## config.mk

```make
export PLATFORM = asap7
export DESIGN_NAME = counter_updown_param_flat
export DESIGN_NICKNAME = d
export VERILOG_FILES = /design/src/rtl/counter_updown_param_if.sv /design/src/rtl/counter_updown_param.sv /design/src/flat_wrapper.sv
export SDC_FILE = /design/constraint.sdc
export NUM_CORES = 1
export LEC_CHECK = 0
export ABC_CLOCK_PERIOD_IN_PS = 480
export CAP_MARGIN = 30
export CORE_MARGIN = 1.2
export CORE_UTILIZATION = 55
export CORNER = BC
export CTS_BUF_LIST = BUFx8_ASAP7_75t_R
export CTS_CLUSTER_DIAMETER = 20
export CTS_CLUSTER_SIZE = 20
export DETAILED_ROUTE_END_ITERATION = 12
export DONT_BUFFER_PORTS = 1
export GPL_TIMING_DRIVEN = 0
export PLACE_DENSITY = 0.73
export SLEW_MARGIN = 20
export SYNTH_ARGS = -nofsm -noshare
export SYNTH_HDL_FRONTEND = slang
export SYNTH_SLANG_ARGS = --single-unit
```

## constraint.sdc

```tcl
# times in ps, capacitances in fF
create_clock -name clk -period 480 [get_ports clk]
set_input_delay 24 -clock clk [delete_from_list [all_inputs] [get_ports clk]]
set_output_delay 24 -clock clk [all_outputs]
set_load 2 [all_outputs]
```

## src/rtl/counter_updown_param_if.sv

```systemverilog
// Control and status bundle for counter_updown_param; the master drives controls, the slave is the counter.
// Purely structural: no latency, no backpressure.
interface counter_updown_param_if #(
    parameter int P_WIDTH = 8
) ();
    logic               clear;
    logic               load;
    logic [P_WIDTH-1:0] load_data;
    logic               enable;
    logic               up_down;
    logic [1:0]         mode;
    logic [P_WIDTH-1:0] count;
    logic               counter_is_max;
    logic               counter_is_min;
    logic               tc_pulse;
    logic               done;

    modport master (
        output clear, load, load_data, enable, up_down, mode,
        input  count, counter_is_max, counter_is_min, tc_pulse, done
    );

    modport slave (
        input  clear, load, load_data, enable, up_down, mode,
        output count, counter_is_max, counter_is_min, tc_pulse, done
    );
endinterface

```

## src/rtl/counter_updown_param.sv

```systemverilog
// Windowed up/down counter with prescaler, wrap/saturate/one-shot modes; count/tc_pulse/done update one edge after the input.
// No backpressure: controls are honoured every cycle with priority clear > load > step.
module counter_updown_param #(
    parameter int P_WIDTH     = 8,
    parameter int P_COUNT_MIN = 0,
    parameter int P_COUNT_MAX = 200,
    parameter int P_PRESCALE  = 1
) (
    input  logic                   clk,
    input  logic                   rst,
    counter_updown_param_if.slave  bus
);
    localparam int PS_W = (P_PRESCALE > 1) ? $clog2(P_PRESCALE) : 1;
    localparam logic [P_WIDTH-1:0] CNT_MIN = P_WIDTH'(P_COUNT_MIN);
    localparam logic [P_WIDTH-1:0] CNT_MAX = P_WIDTH'(P_COUNT_MAX);
    localparam logic [PS_W-1:0]    PS_LAST = PS_W'(P_PRESCALE - 1);

    if (P_WIDTH < 2 || P_WIDTH > 16) begin : g_bad_width
        $error("counter_updown_param: P_WIDTH must be 2..16");
    end
    if (P_COUNT_MIN < 0 || P_COUNT_MIN >= P_COUNT_MAX) begin : g_bad_window
        $error("counter_updown_param: need 0 <= P_COUNT_MIN < P_COUNT_MAX");
    end
    if (P_COUNT_MAX > (1 << P_WIDTH) - 1) begin : g_bad_max
        $error("counter_updown_param: P_COUNT_MAX exceeds counter width");
    end
    if (P_PRESCALE < 1 || P_PRESCALE > 256) begin : g_bad_prescale
        $error("counter_updown_param: P_PRESCALE must be 1..256");
    end

    typedef enum logic {ST_RUN, ST_DONE} state_t;

    state_t             state_q, state_d;
    logic [P_WIDTH-1:0] count_q, count_d;
    logic [PS_W-1:0]    ps_q, ps_d;
    logic               tc_q, tc_d;
    logic               step_evt;
    logic               at_bound;
    logic               above_max, below_min;

    // Clamp compares are dropped when the window edge coincides with the range edge (they would be constant).
    if (P_COUNT_MAX == (1 << P_WIDTH) - 1) begin : g_no_hi_clamp
        assign above_max = 1'b0;
    end else begin : g_hi_clamp
        assign above_max = bus.load_data > CNT_MAX;
    end
    if (P_COUNT_MIN == 0) begin : g_no_lo_clamp
        assign below_min = 1'b0;
    end else begin : g_lo_clamp
        assign below_min = bus.load_data < CNT_MIN;
    end

    always_comb begin
        count_d  = count_q;
        ps_d     = ps_q;
        tc_d     = 1'b0;
        state_d  = state_q;
        step_evt = 1'b0;
        at_bound = bus.up_down ? (count_q == CNT_MAX) : (count_q == CNT_MIN);

        if (bus.clear) begin
            count_d = CNT_MIN;
            ps_d    = '0;
            state_d = ST_RUN;
        end else if (bus.load) begin
            count_d = above_max ? CNT_MAX : (below_min ? CNT_MIN : bus.load_data);
            ps_d    = '0;
            state_d = ST_RUN;
        end else if (state_q == ST_RUN && bus.enable) begin
            if (ps_q == PS_LAST) begin
                ps_d     = '0;
                step_evt = 1'b1;
            end else begin
                ps_d = ps_q + PS_W'(1);
            end
        end

        if (step_evt) begin
            if (!at_bound) begin
                count_d = bus.up_down ? count_q + 1'b1 : count_q - 1'b1;
            end else begin
                tc_d = 1'b1;
                case (bus.mode)
                    2'b01: begin
                        count_d = count_q;
                    end
                    2'b10: begin
                        state_d = ST_DONE;
                    end
                    default: begin
                        count_d = bus.up_down ? CNT_MIN : CNT_MAX;
                    end
                endcase
            end
        end
    end

    always_ff @(posedge clk or posedge rst) begin
        if (rst) begin
            count_q <= CNT_MIN;
            ps_q    <= '0;
            tc_q    <= 1'b0;
            state_q <= ST_RUN;
        end else begin
            count_q <= count_d;
            ps_q    <= ps_d;
            tc_q    <= tc_d;
            state_q <= state_d;
        end
    end

    assign bus.count          = count_q;
    assign bus.counter_is_max = (count_q == CNT_MAX);
    assign bus.counter_is_min = (count_q == CNT_MIN);
    assign bus.tc_pulse       = tc_q;
    assign bus.done           = (state_q == ST_DONE);
endmodule

```

## src/flat_wrapper.sv

```systemverilog
// flat-port wrapper written by rule: the top's interface ports become plain ports
module counter_updown_param_flat 
#(
    parameter int P_WIDTH     = 8,
    parameter int P_COUNT_MIN = 0,
    parameter int P_COUNT_MAX = 200,
    parameter int P_PRESCALE  = 1
)
  (clk, rst, bus_clear, bus_load, bus_load_data, bus_enable, bus_up_down, bus_mode, bus_count, bus_counter_is_max, bus_counter_is_min, bus_tc_pulse, bus_done);
  counter_updown_param_if #(.P_WIDTH(P_WIDTH)) bus_i ();
  input  logic clk;
  input  logic rst;
  input wire logic [$bits(bus_i.clear)-1:0] bus_clear;
  input wire logic [$bits(bus_i.load)-1:0] bus_load;
  input wire logic [$bits(bus_i.load_data)-1:0] bus_load_data;
  input wire logic [$bits(bus_i.enable)-1:0] bus_enable;
  input wire logic [$bits(bus_i.up_down)-1:0] bus_up_down;
  input wire logic [$bits(bus_i.mode)-1:0] bus_mode;
  output wire logic [$bits(bus_i.count)-1:0] bus_count;
  output wire logic [$bits(bus_i.counter_is_max)-1:0] bus_counter_is_max;
  output wire logic [$bits(bus_i.counter_is_min)-1:0] bus_counter_is_min;
  output wire logic [$bits(bus_i.tc_pulse)-1:0] bus_tc_pulse;
  output wire logic [$bits(bus_i.done)-1:0] bus_done;
  assign bus_i.clear = bus_clear;
  assign bus_i.load = bus_load;
  assign bus_i.load_data = bus_load_data;
  assign bus_i.enable = bus_enable;
  assign bus_i.up_down = bus_up_down;
  assign bus_i.mode = bus_mode;
  assign bus_count = bus_i.count;
  assign bus_counter_is_max = bus_i.counter_is_max;
  assign bus_counter_is_min = bus_i.counter_is_min;
  assign bus_tc_pulse = bus_i.tc_pulse;
  assign bus_done = bus_i.done;
  counter_updown_param #(.P_WIDTH(P_WIDTH), .P_COUNT_MIN(P_COUNT_MIN), .P_COUNT_MAX(P_COUNT_MAX), .P_PRESCALE(P_PRESCALE)) u_core (.clk(clk), .rst(rst), .bus(bus_i));
endmodule
```

Word level (Yosys, flattened, before mapping)
Cells that the tools add are included.
{ "classes": {"bitwise": 1, "n_lt_le_gt_ge": 1, "muxes": 24, "reduce_logical": 3, "eq_ne": 4, "add_sub_neg": 3} }
{ "op_table": {"columns": ["operator", "n"], "rows": [
  ["8-bit 2-to-1 mux", 7],
  ["1-bit 2-to-1 mux", 16],
  ["8-bit one-hot mux with 2 select lines", 1],
  ["8-bit by 1-bit adder with 8-bit output (second input constant)", 1],
  ["8-bit equality test (second input constant)", 1],
  ["8-bit > comparator (second input constant)", 1],
  ["8-bit logical NOT", 1],
  ["8-bit by 1-bit subtractor with 8-bit output (second input constant)", 1],
  ["3-bit inequality test (second input constant)", 1],
  ["3-bit nonzero test", 1],
  ["2-bit by 1-bit equality test with 1-bit output (second input constant)", 1],
  ["2-bit equality test (second input constant)", 1],
  ["1-bit adder (second input constant)", 1],
  ["1-bit logical AND", 1],
  ["1-bit inverter", 1]
]} }
{ "word_totals": {"out_inout_bits": 12, "input_bits": 16, "word_cells": 40, "regBits": 11} }

Longest topological paths before layout
Gate-level depths: netlist of run 1.
{ "depth": {"word_depth": 7, "depth_mapped": 7, "depth_no_buf": 7} }

Least setup slack after synthesis of run 1
No wires, ideal clock.
{ "synth_timing": {"kind": "register -> register", "start": "register u_core.count_q[1], in the netlist u_core.bus.count[1]", "end": "register u_core.count_q[6], in the netlist u_core.bus.count[6]", "n_path_buf": 0, "path_stages_with_launch": 8, "setup_slack_ps": 263.0, "t_required_ps": 465.4, "synth_period_minus_slack_ps": 217.0, "arrival_time_ps": 202.4, "cell_sequence": "DFFASRHQNx1 > FAx1 > INVx1 > OR4x1 > AO22x1 > XNOR2x2 > AO21x1 > OR2x2"} }
{ "synth_via": {"elab_chain_cells": 4} }
{ "synth_rtl": {"columns": ["element", "line", "source"], "rows": [
  ["start: declaration", "counter_updown_param.sv:34", "logic [P_WIDTH-1:0] count_q, count_d;"],
  ["start signal: assignment", "counter_updown_param.sv:105", "count_q <= count_d;"],
  ["8-bit by 1-bit subtractor with 8-bit output (tied with other cells)", "counter_updown_param.sv:80", "count_d = bus.up_down ? count_q + 1'b1 : count_q - 1'b1;"],
  ["8-bit 2-to-1 mux / 1-bit 2-to-1 mux (equally long branches)", "counter_updown_param.sv:80, counter_updown_param.sv:59", null],
  ["8-bit 2-to-1 mux", "counter_updown_param.sv:79", "if (!at_bound) begin"],
  ["8-bit 2-to-1 mux", "counter_updown_param.sv:78", "if (step_evt) begin"]
]} }
Parallel ways exist; a longest one is shown, timed or not.
A chain may end at the register's enable or synchronous reset.

Worst setup path in the final report of run 1
Ends and elaborated chain as after synthesis.

==> metrics.md, run 1 <==
| Metric | Value |
|---|---|
| Run status | `finished clean` |
| Slew HR | `79.58%` |
| CP startpoint | `u_core.bus.count[1]$_DFFE_PP0P_` |
| Routed Wire Length | `333 um` |
| IO Port Bufs | `0` |
| Fin Hold WS | `1.600 ps` |
| Critical path class | `reg2reg` |
| Netlist Area Pre-Place | `15.43 sq um` |
| Core ar. | `26.87 sq um` |
| Final hold violation count | `0` |
| Post-Synthesis Cells | `126` |
| Post-Syn Area per Cell | `0.1224 sq um` |
| Post-synth top area cell | `DFFASRHQNx1` |
| Diode count | `0` |
| Commonest non-fill, non-tap cell in the layout | `INVx1` |
| Yosys warnings | `1` |
| Die H | `7.695 um` |
| Finished Cell Area | `17.70 sq um` |
| Postcts setup bufs | `0` |
| Reg clk slew, reported paths | `9 ps` |
| CTS tree | `built` |
| Min Tclk post-route | `229.9 ps` |
| Tcrit/Tclk final | `47.89%` |
| ANT nets after route | `0` |
| H-tree depth reported by CTS | `1` |
| Worst slack, placed | `253.0 ps` |
| TritonCTS Buffers | `3` |
| Remaining Overflow, GRT | `0` |
| Commonest cells after routing, fill and taps aside | `17 x INVx1, 10 x DFFASRHQNx1, 10 x TIEHIx1` |
| Die area | `59.21 sq um` |
| Share of layout cells above drive strength 1 | `32.14%` |
| Pre-Repair DR Iteration Count | `4` |
| Post-synth top area share | `24.57%` |
| Register area | `3.791 sq um` |
| First-pass GRT wire length | `555 um` |
| Max cap viols | `0` |
| Routed vias | `1257` |
| Clock sink count | `10` |
| Worst EP required | `499 ps` |
| Final setup fails | `0` |
| Number of global-route vias before repair | `1166` |
| Fill cells | `166` |
| Starting DRT DRC Count | `27` |
| Clock Path Buffers | `2` |
| Seq/Total Area, Yosys | `24.57%` |
| Multi-input logic area | `10.25 sq um` |
| Worst-case clock skew | `0.6662 ps` |
| Final setup margin | `250.1 ps` |
| Clk root buf | `BUFx8` |
| Slew Viols, Final | `0` |
| DP Wirelength | `268.6 um` |
| Peak supply drop | `0.003708 V` |
| Insertion delay to the later sink of the worst-skew pair | `32 ps` |
| Number of synthesized register bits | `10` |
| Worst reg2reg startpoint | `u_core.bus.count[1]$_DFFE_PP0P_` |
| Number of nets in the layout | `158` |
| Leak Pwr | `9.901 nW` |
| Final Wtd Congestion | `0.5085` |
| Pwr dens | `7314 nW/um^2` |
| DP Area | `16.93 sq um` |
| Cell variety after synth | `36` |
| Wirelength per Cell | `1.871 um` |
| P&R area growth vs syn | `14.74%` |
| Die Wd | `7.695 um` |
| Pin count of the biggest net entering global routing | `11` |
| DRC | `0` |
| CP Launch Type | `register` |
| Critical Path AT | `249 ps` |
| Worst slew pin tran | `65.35 ps` |
| RSZ-0062 raised after global routing | `no` |
| Critical path peak fanout | `7` |
| Site Rows | `19` |
| Fin Setup TNS | `0 ps` |
| Routed vias/inst | `7.062` |
| CP Capture Type | `register` |
| Min-delay src | `bus_clear` |
| Final core occ | `65.87%` |
| Initial Utilization | `57.41%` |
| Total GRT Usage | `7.254%` |
| Largest cells by area after synthesis | `DFFASRHQNx1 25%, XNOR2x2 6.2%, AO32x1 6.0%` |
| Max Clk Rate | `4351 MHz` |
| Ports | `28` |
| Hold Crit Class | `in2reg` |
[worst max-delay path, cell delays in order (launching register included)]
cell	delay, ps
DFFASRHQNx1	61
FAx1	39
INVx1	19
OR4x1	27
AO22x1	21
XNOR2x2	21
AO21x1	13
OR2x2	14
[report_power, final]
group	total, W	leakage [nW]	switching (W)	internal (W)
Clock	0.0000502	0.609	0.0000127	0.0000375
Sequential	0.0000288	1.06	0.00000425	0.0000245
Combinational	0.0000505	8.23	0.0000243	0.0000262
Total	0.000129	9.90	0.0000413	0.0000882
[per-layer routing]
layer / global-route usage, % / vias up / routed length [um]
M5: 2.826 / 0 / 21
M6: 0 / 0 / 0
M7: 0 / - / 0
M2: 15.23 / 669 / 115
M1: - / 472 / -
M3: 14.64 / 95 / 157
M4: 2.542 / 21 / 39
[final cells by class]
| class | count | share of cell area (%) |
|---|---|---|
| clock buffer | 4 | 3.954 |
| sequential | 10 | 21.42 |
| inverter | 19 | 4.860 |
| multi-input combinational | 91 | 57.91 |
| tap | 38 | 6.260 |
| tie | 10 | 2.471 |
| timing repair buffer | 1 | 0.4119 |
| buffer | 5 | 2.718 |
[synthesized netlist by cell type]
library cell  number
INVx1             17
DFFASRHQNx1       10
AND2x2             8
AO32x1             8
AO21x1             6
NAND2x1            6
XNOR2x2            6
AND3x1             5
AO22x1             5
NOR2x1             5
AND4x1             4
OA21x2             4
OR3x1              4
BUFx3              3
OAI21x1            3
OR2x2              3
OR4x1              3
AND2x4             2
AND4x2             2
AOI21x1            2
INVx2              2
OA211x2            2
OAI22x1            2
OR5x1              2
AND3x2             1
AND3x4             1
AND5x1             1
AO221x2            1
AO31x2             1
AOI211x1           1
BUFx2              1
BUFx6f             1
FAx1               1
OR4x2              1
TIEHIx1            1
XOR2x2             1
[state kept, by name, summed over array words and instances (netlist names)]
| name | cells |
|---|---|
| u_core.bus.count | 8 |
| u_core.bus.tc_pulse | 1 |
| u_core.bus.done | 1 |
[cells by family after synthesis]
family,count (synthesis),share of synthesized area (%)
xor+xnor,7,7.278
buf+inv,24,8.696
compound gates,35,27.22
fa+ha+maj,1,1.323
flops,10,24.57
other cells,1,0.2836
simple gates,48,30.62
[metrics by stage]
stage | total power (W) | cells
2_1_floorplan | 0.00007493 | 135
3_3_place_gp | 0.00007869 | 173
3_5_place_dp | 0.00007921 | 173
4_1_cts | 0.0001298 | 178
5_1_grt | 0.0001338 | 178
6_report | 0.0001295 | 178
[final timing paths]
| path | slack (ps) | endpoint | cells after the start |
|---|---|---|---|
| worst max-delay path | 250 | u_core.bus.count[6]$_DFFE_PP0P_ | 7 |
| worst min-delay path | 2 | u_core.bus.count[7]$_DFFE_PP0P_ | 2 |
| worst max register to register | 250 | u_core.bus.count[6]$_DFFE_PP0P_ | 7 |
| worst min register to register | 63 | u_core.bus.done$_DFF_PP0_ | 2 |
| max in group asynchronous | 463 | u_core.bus.count[2]$_DFFE_PP0P_ | 2 |
| min in group asynchronous | 5 | u_core.bus.done$_DFF_PP0_ | 2 |
[repair_timing]
| item | CTS | global route |
|---|---|---|
| hold buffers | 1 | 0 |
| setup endpoints to repair | 0 | 0 |
| hold endpoints to repair | 10 | 0 |
| gates resized for setup | 0 | 0 |
No activity file was read; power rests on OpenSTA's default activity.
==> run 2: changes to the inputs <==
--- a/config.mk
+++ b/config.mk
@@ -5,7 +5,7 @@
 export SDC_FILE = /design/constraint.sdc
 export NUM_CORES = 1
 export LEC_CHECK = 0
-export ABC_CLOCK_PERIOD_IN_PS = 480
+export ABC_CLOCK_PERIOD_IN_PS = 190
 export CAP_MARGIN = 30
 export CORE_MARGIN = 1.2
 export CORE_UTILIZATION = 55
@@ -16,7 +16,7 @@
 export DETAILED_ROUTE_END_ITERATION = 12
 export DONT_BUFFER_PORTS = 1
 export GPL_TIMING_DRIVEN = 0
-export PLACE_DENSITY = 0.73
+export PLACE_DENSITY = 0.76
 export SLEW_MARGIN = 20
 export SYNTH_ARGS = -nofsm -noshare
 export SYNTH_HDL_FRONTEND = slang
==> constraint.sdc (replaced) <==
# times in ps, capacitances in fF
create_clock -name clk -period 190 [get_ports clk]
set_input_delay 9.5 -clock clk [delete_from_list [all_inputs] [get_ports clk]]
set_output_delay 9.5 -clock clk [all_outputs]
set_load 2 [all_outputs]
==> run 2 against run 1 <==
Compared with the run above:
- the run now ends with setup timing unresolved
- clock-buffer cell count decreased by 1
- utilization increased by 6.9 points
- sequential share of layout area decreased by 2.0 points
- critical path depth rose by 1
- first-iteration DRC count shrank 33%
- clock power grew 98%
- sequential power is 140% higher
- total power increased to 2.5 times the previous value
- wire length is 7.8% higher
- register-to-register slack lost 260 ps
- highest routed layer unchanged
==> metrics.md, run 2 (synthesized netlist as in run 1, its figures left out) <==
| Metric | Value |
|---|---|
| M4 WL | `46 um (was 39 um)` |
| Diode count | `0 (unchanged)` |
| Initial Utilization | `57.41% (unchanged)` |
| Switching part of the total | `33.03% (was 31.89%)` |
| Routed Wire Length | `359 um (was 333 um)` |
| Routed vias | `1357 (was 1257)` |
| Number of global-route vias before repair | `1286 (was 1166)` |
| Critical path peak fanout | `3 (was 7)` |
| Pre-Repair DR Iteration Count | `2 (was 4)` |
| Clock Path Buffers | `2 (unchanged)` |
| Critical Path AT | `216 ps (was 249 ps)` |
| Max cap viols | `0 (unchanged)` |
| Cell total after placement | `173 (unchanged)` |
| Starting DRT DRC Count | `18 (was 27)` |
| Remaining Overflow, GRT | `0 (unchanged)` |
| Flop pwr share | `21.2% (was 22.2%)` |
| Number of nets in the layout | `181 (was 158)` |
| H-tree depth reported by CTS | `1 (unchanged)` |
| CP Capture Type | `register (unchanged)` |
| Pin count of the biggest net entering global routing | `11 (unchanged)` |
| Min Tclk post-route | `197.4 ps (was 229.9 ps)` |
| First-pass GRT wire length | `580 um (was 555 um)` |
| Ports | `28 (unchanged)` |
| RSZ-0062 raised after global routing | `yes (was no)` |
| TritonCTS Buffers | `3 (unchanged)` |
| Pwr dens | `16570 nW/um^2 (was 7314 nW/um^2)` |
| Commonest cells after routing, fill and taps aside | `17 x INVx1, 14 x BUFx2, 13 x BUFx3 (was 17 x INVx1, 10 x DFFASRHQNx1, 10 x TIEHIx1)` |
| Peak supply drop | `0.006650 V (was 0.003708 V)` |
| DP Wirelength | `264.9 um (was 268.6 um)` |
| Total Power | `0.0003239 W (was 0.0001295 W)` |
| Clock network fraction of design power | `30.7% (was 38.8%)` |
| Hold Crit Class | `in2reg (unchanged)` |
| Run status | `finished with violations (was finished clean)` |
| Worst-case clock skew | `0.6973 ps (was 0.6662 ps)` |
| P&R area growth vs syn | `26.75% (was 14.74%)` |
| Psw | `0.0001070 W (was 0.00004128 W)` |
| IO Port Bufs | `0 (unchanged)` |
| Tcrit/Tclk final | `103.9% (was 47.89%)` |
| Share of layout cells above drive strength 1 | `43.83% (was 32.14%)` |
| Final setup fails | `3 (was 0)` |
| Worst EP required | `208 ps (was 499 ps)` |
| Final core occ | `72.76% (was 65.87%)` |
| Final Wtd Congestion | `0.4766 (was 0.5085)` |
| Wirelength per Cell | `1.795 um (was 1.871 um)` |
| DP Area | `16.93 sq um (unchanged)` |
| Max reg flops | `8 (unchanged)` |
| Finished Cell Area | `19.55 sq um (was 17.70 sq um)` |
| ANT nets after route | `0 (unchanged)` |
| Final hold violation count | `0 (unchanged)` |
| Critical path class | `reg2reg (unchanged)` |
| CP Launch Type | `register (unchanged)` |
| CTS tree | `built (unchanged)` |
| Insertion delay to the later sink of the worst-skew pair | `32 ps (about the same)` |
| M2 wire length | `123 um (was 115 um)` |
| Final setup margin | `-7.436 ps (was 250.1 ps)` |
| Int Pwr | `0.0002169 W (was 0.00008816 W)` |
| Leak Pwr | `11.70 nW (was 9.901 nW)` |
| DRC | `0 (unchanged)` |
| Clk root buf | `BUFx8 (unchanged)` |
| Commonest non-fill, non-tap cell in the layout | `INVx1 (unchanged)` |
| Worst slew pin tran | `44.70 ps (was 65.35 ps)` |
| Die Wd | `7.695 um (unchanged)` |
| Slew Viols, Final | `0 (unchanged)` |
| Total GRT Usage | `7.585% (was 7.254%)` |
| Final non-filler cell total | `200 (was 178)` |
| Site Rows | `19 (unchanged)` |
| WL M3 | `170 um (was 157 um)` |
| Fin Setup TNS | `-15.10 ps (was 0 ps)` |
| Reg clk slew, reported paths | `8 ps (was 9 ps)` |
| Violated checks | `setup timing` |
| Slew HR | `86.03% (was 79.58%)` |
| Clock sink count | `10 (unchanged)` |
| Routed vias/inst | `6.785 (was 7.062)` |
| Core ar. | `26.87 sq um (unchanged)` |
| Die H | `7.695 um (unchanged)` |
| Max Clk Rate | `5065 MHz (was 4351 MHz)` |
| Combinational Power Share | `48.1% (was 39.0%)` |
| Die area | `59.21 sq um (unchanged)` |
run 2: cell count changes in the layout (fill, tap and decap cells not counted), sizes merged:
cell / before / now
BUF: 10 / 32
run 2: worst max-delay path: stages (launching register included):
cell,delay [ps]
DFFASRHQNx1,48
BUFx3,20
AND3x4,21
AND2x4,15
BUFx3,13
OAI21x1,6
OA21x2,19
AO32x1,19
AO221x2,22
run 2: power by group through the flow:
stage	registers, W	clock network, W	logic [W]
floorplan	0.0000717	0	0.000117
global placement	0.0000732	0	0.000125
detailed placement	0.0000732	0	0.000127
CTS	0.0000686	0.0000999	0.000147
global route	0.0000691	0.000104	0.000163
finish	0.0000686	0.0000994	0.000156
run 2: per-stage QoR:
step,hold slack (ps),worst slack (ps)
detailed placement,11.68,-29.87
global placement,11.41,-27.67
finish,1.860,-7.436
floorplan,7.597,-19.06
CTS,0.1107,-8.959
global route,1.517,-11.14
run 2: final timing paths:
check	startpoint	endpoint	slack, ps	depth (start not counted)
worst max-delay path	u_core.bus.count[0]$_DFFE_PP0P_	u_core.bus.count[7]$_DFFE_PP0P_	-7	8
worst min-delay path	bus_clear	u_core.bus.count[5]$_DFFE_PP0P_	2	2
worst max register to register	u_core.bus.count[0]$_DFFE_PP0P_	u_core.bus.count[7]$_DFFE_PP0P_	-7	8
worst min register to register	u_core.bus.count[1]$_DFFE_PP0P_	u_core.bus.count[1]$_DFFE_PP0P_	60	2
max in group asynchronous	rst	u_core.bus.count[1]$_DFFE_PP0P_	172	4
min in group asynchronous	rst	u_core.bus.done$_DFF_PP0_	6	4
run 2: metal layers:
metal | track usage, % | vias to the layer above | share of wire (%)
M6 | 0 | 0 | 0
M1 | - | 517 | -
M2 | 16.29 | 715 | 34
M4 | 2.966 | 20 | 13
M7 | 0 | - | 0
M5 | 2.754 | 0 | 4.7
M3 | 14.90 | 105 | 47
run 2: layout make-up:
class	instances	area [sq um]
flip-flops and latches	10	3.791
well taps	38	1.108
tie cells	10	0.4374
multi-input cells	91	10.41
inverters	19	0.8602
plain buffers	5	0.4811
fillers	129	7.319
repair buffers	24	1.939
clock buffers	3	0.5249
run 2: repair_timing:
action | in CTS | in global routing
resized for setup | 2 | 4
cloned | 0 | 0
setup endpoints to repair | 4 | 3
hold endpoints to repair | 19 | 0
setup buffers | 8 | 3
hold buffers | 13 | 0
pin swaps | 3 | 10
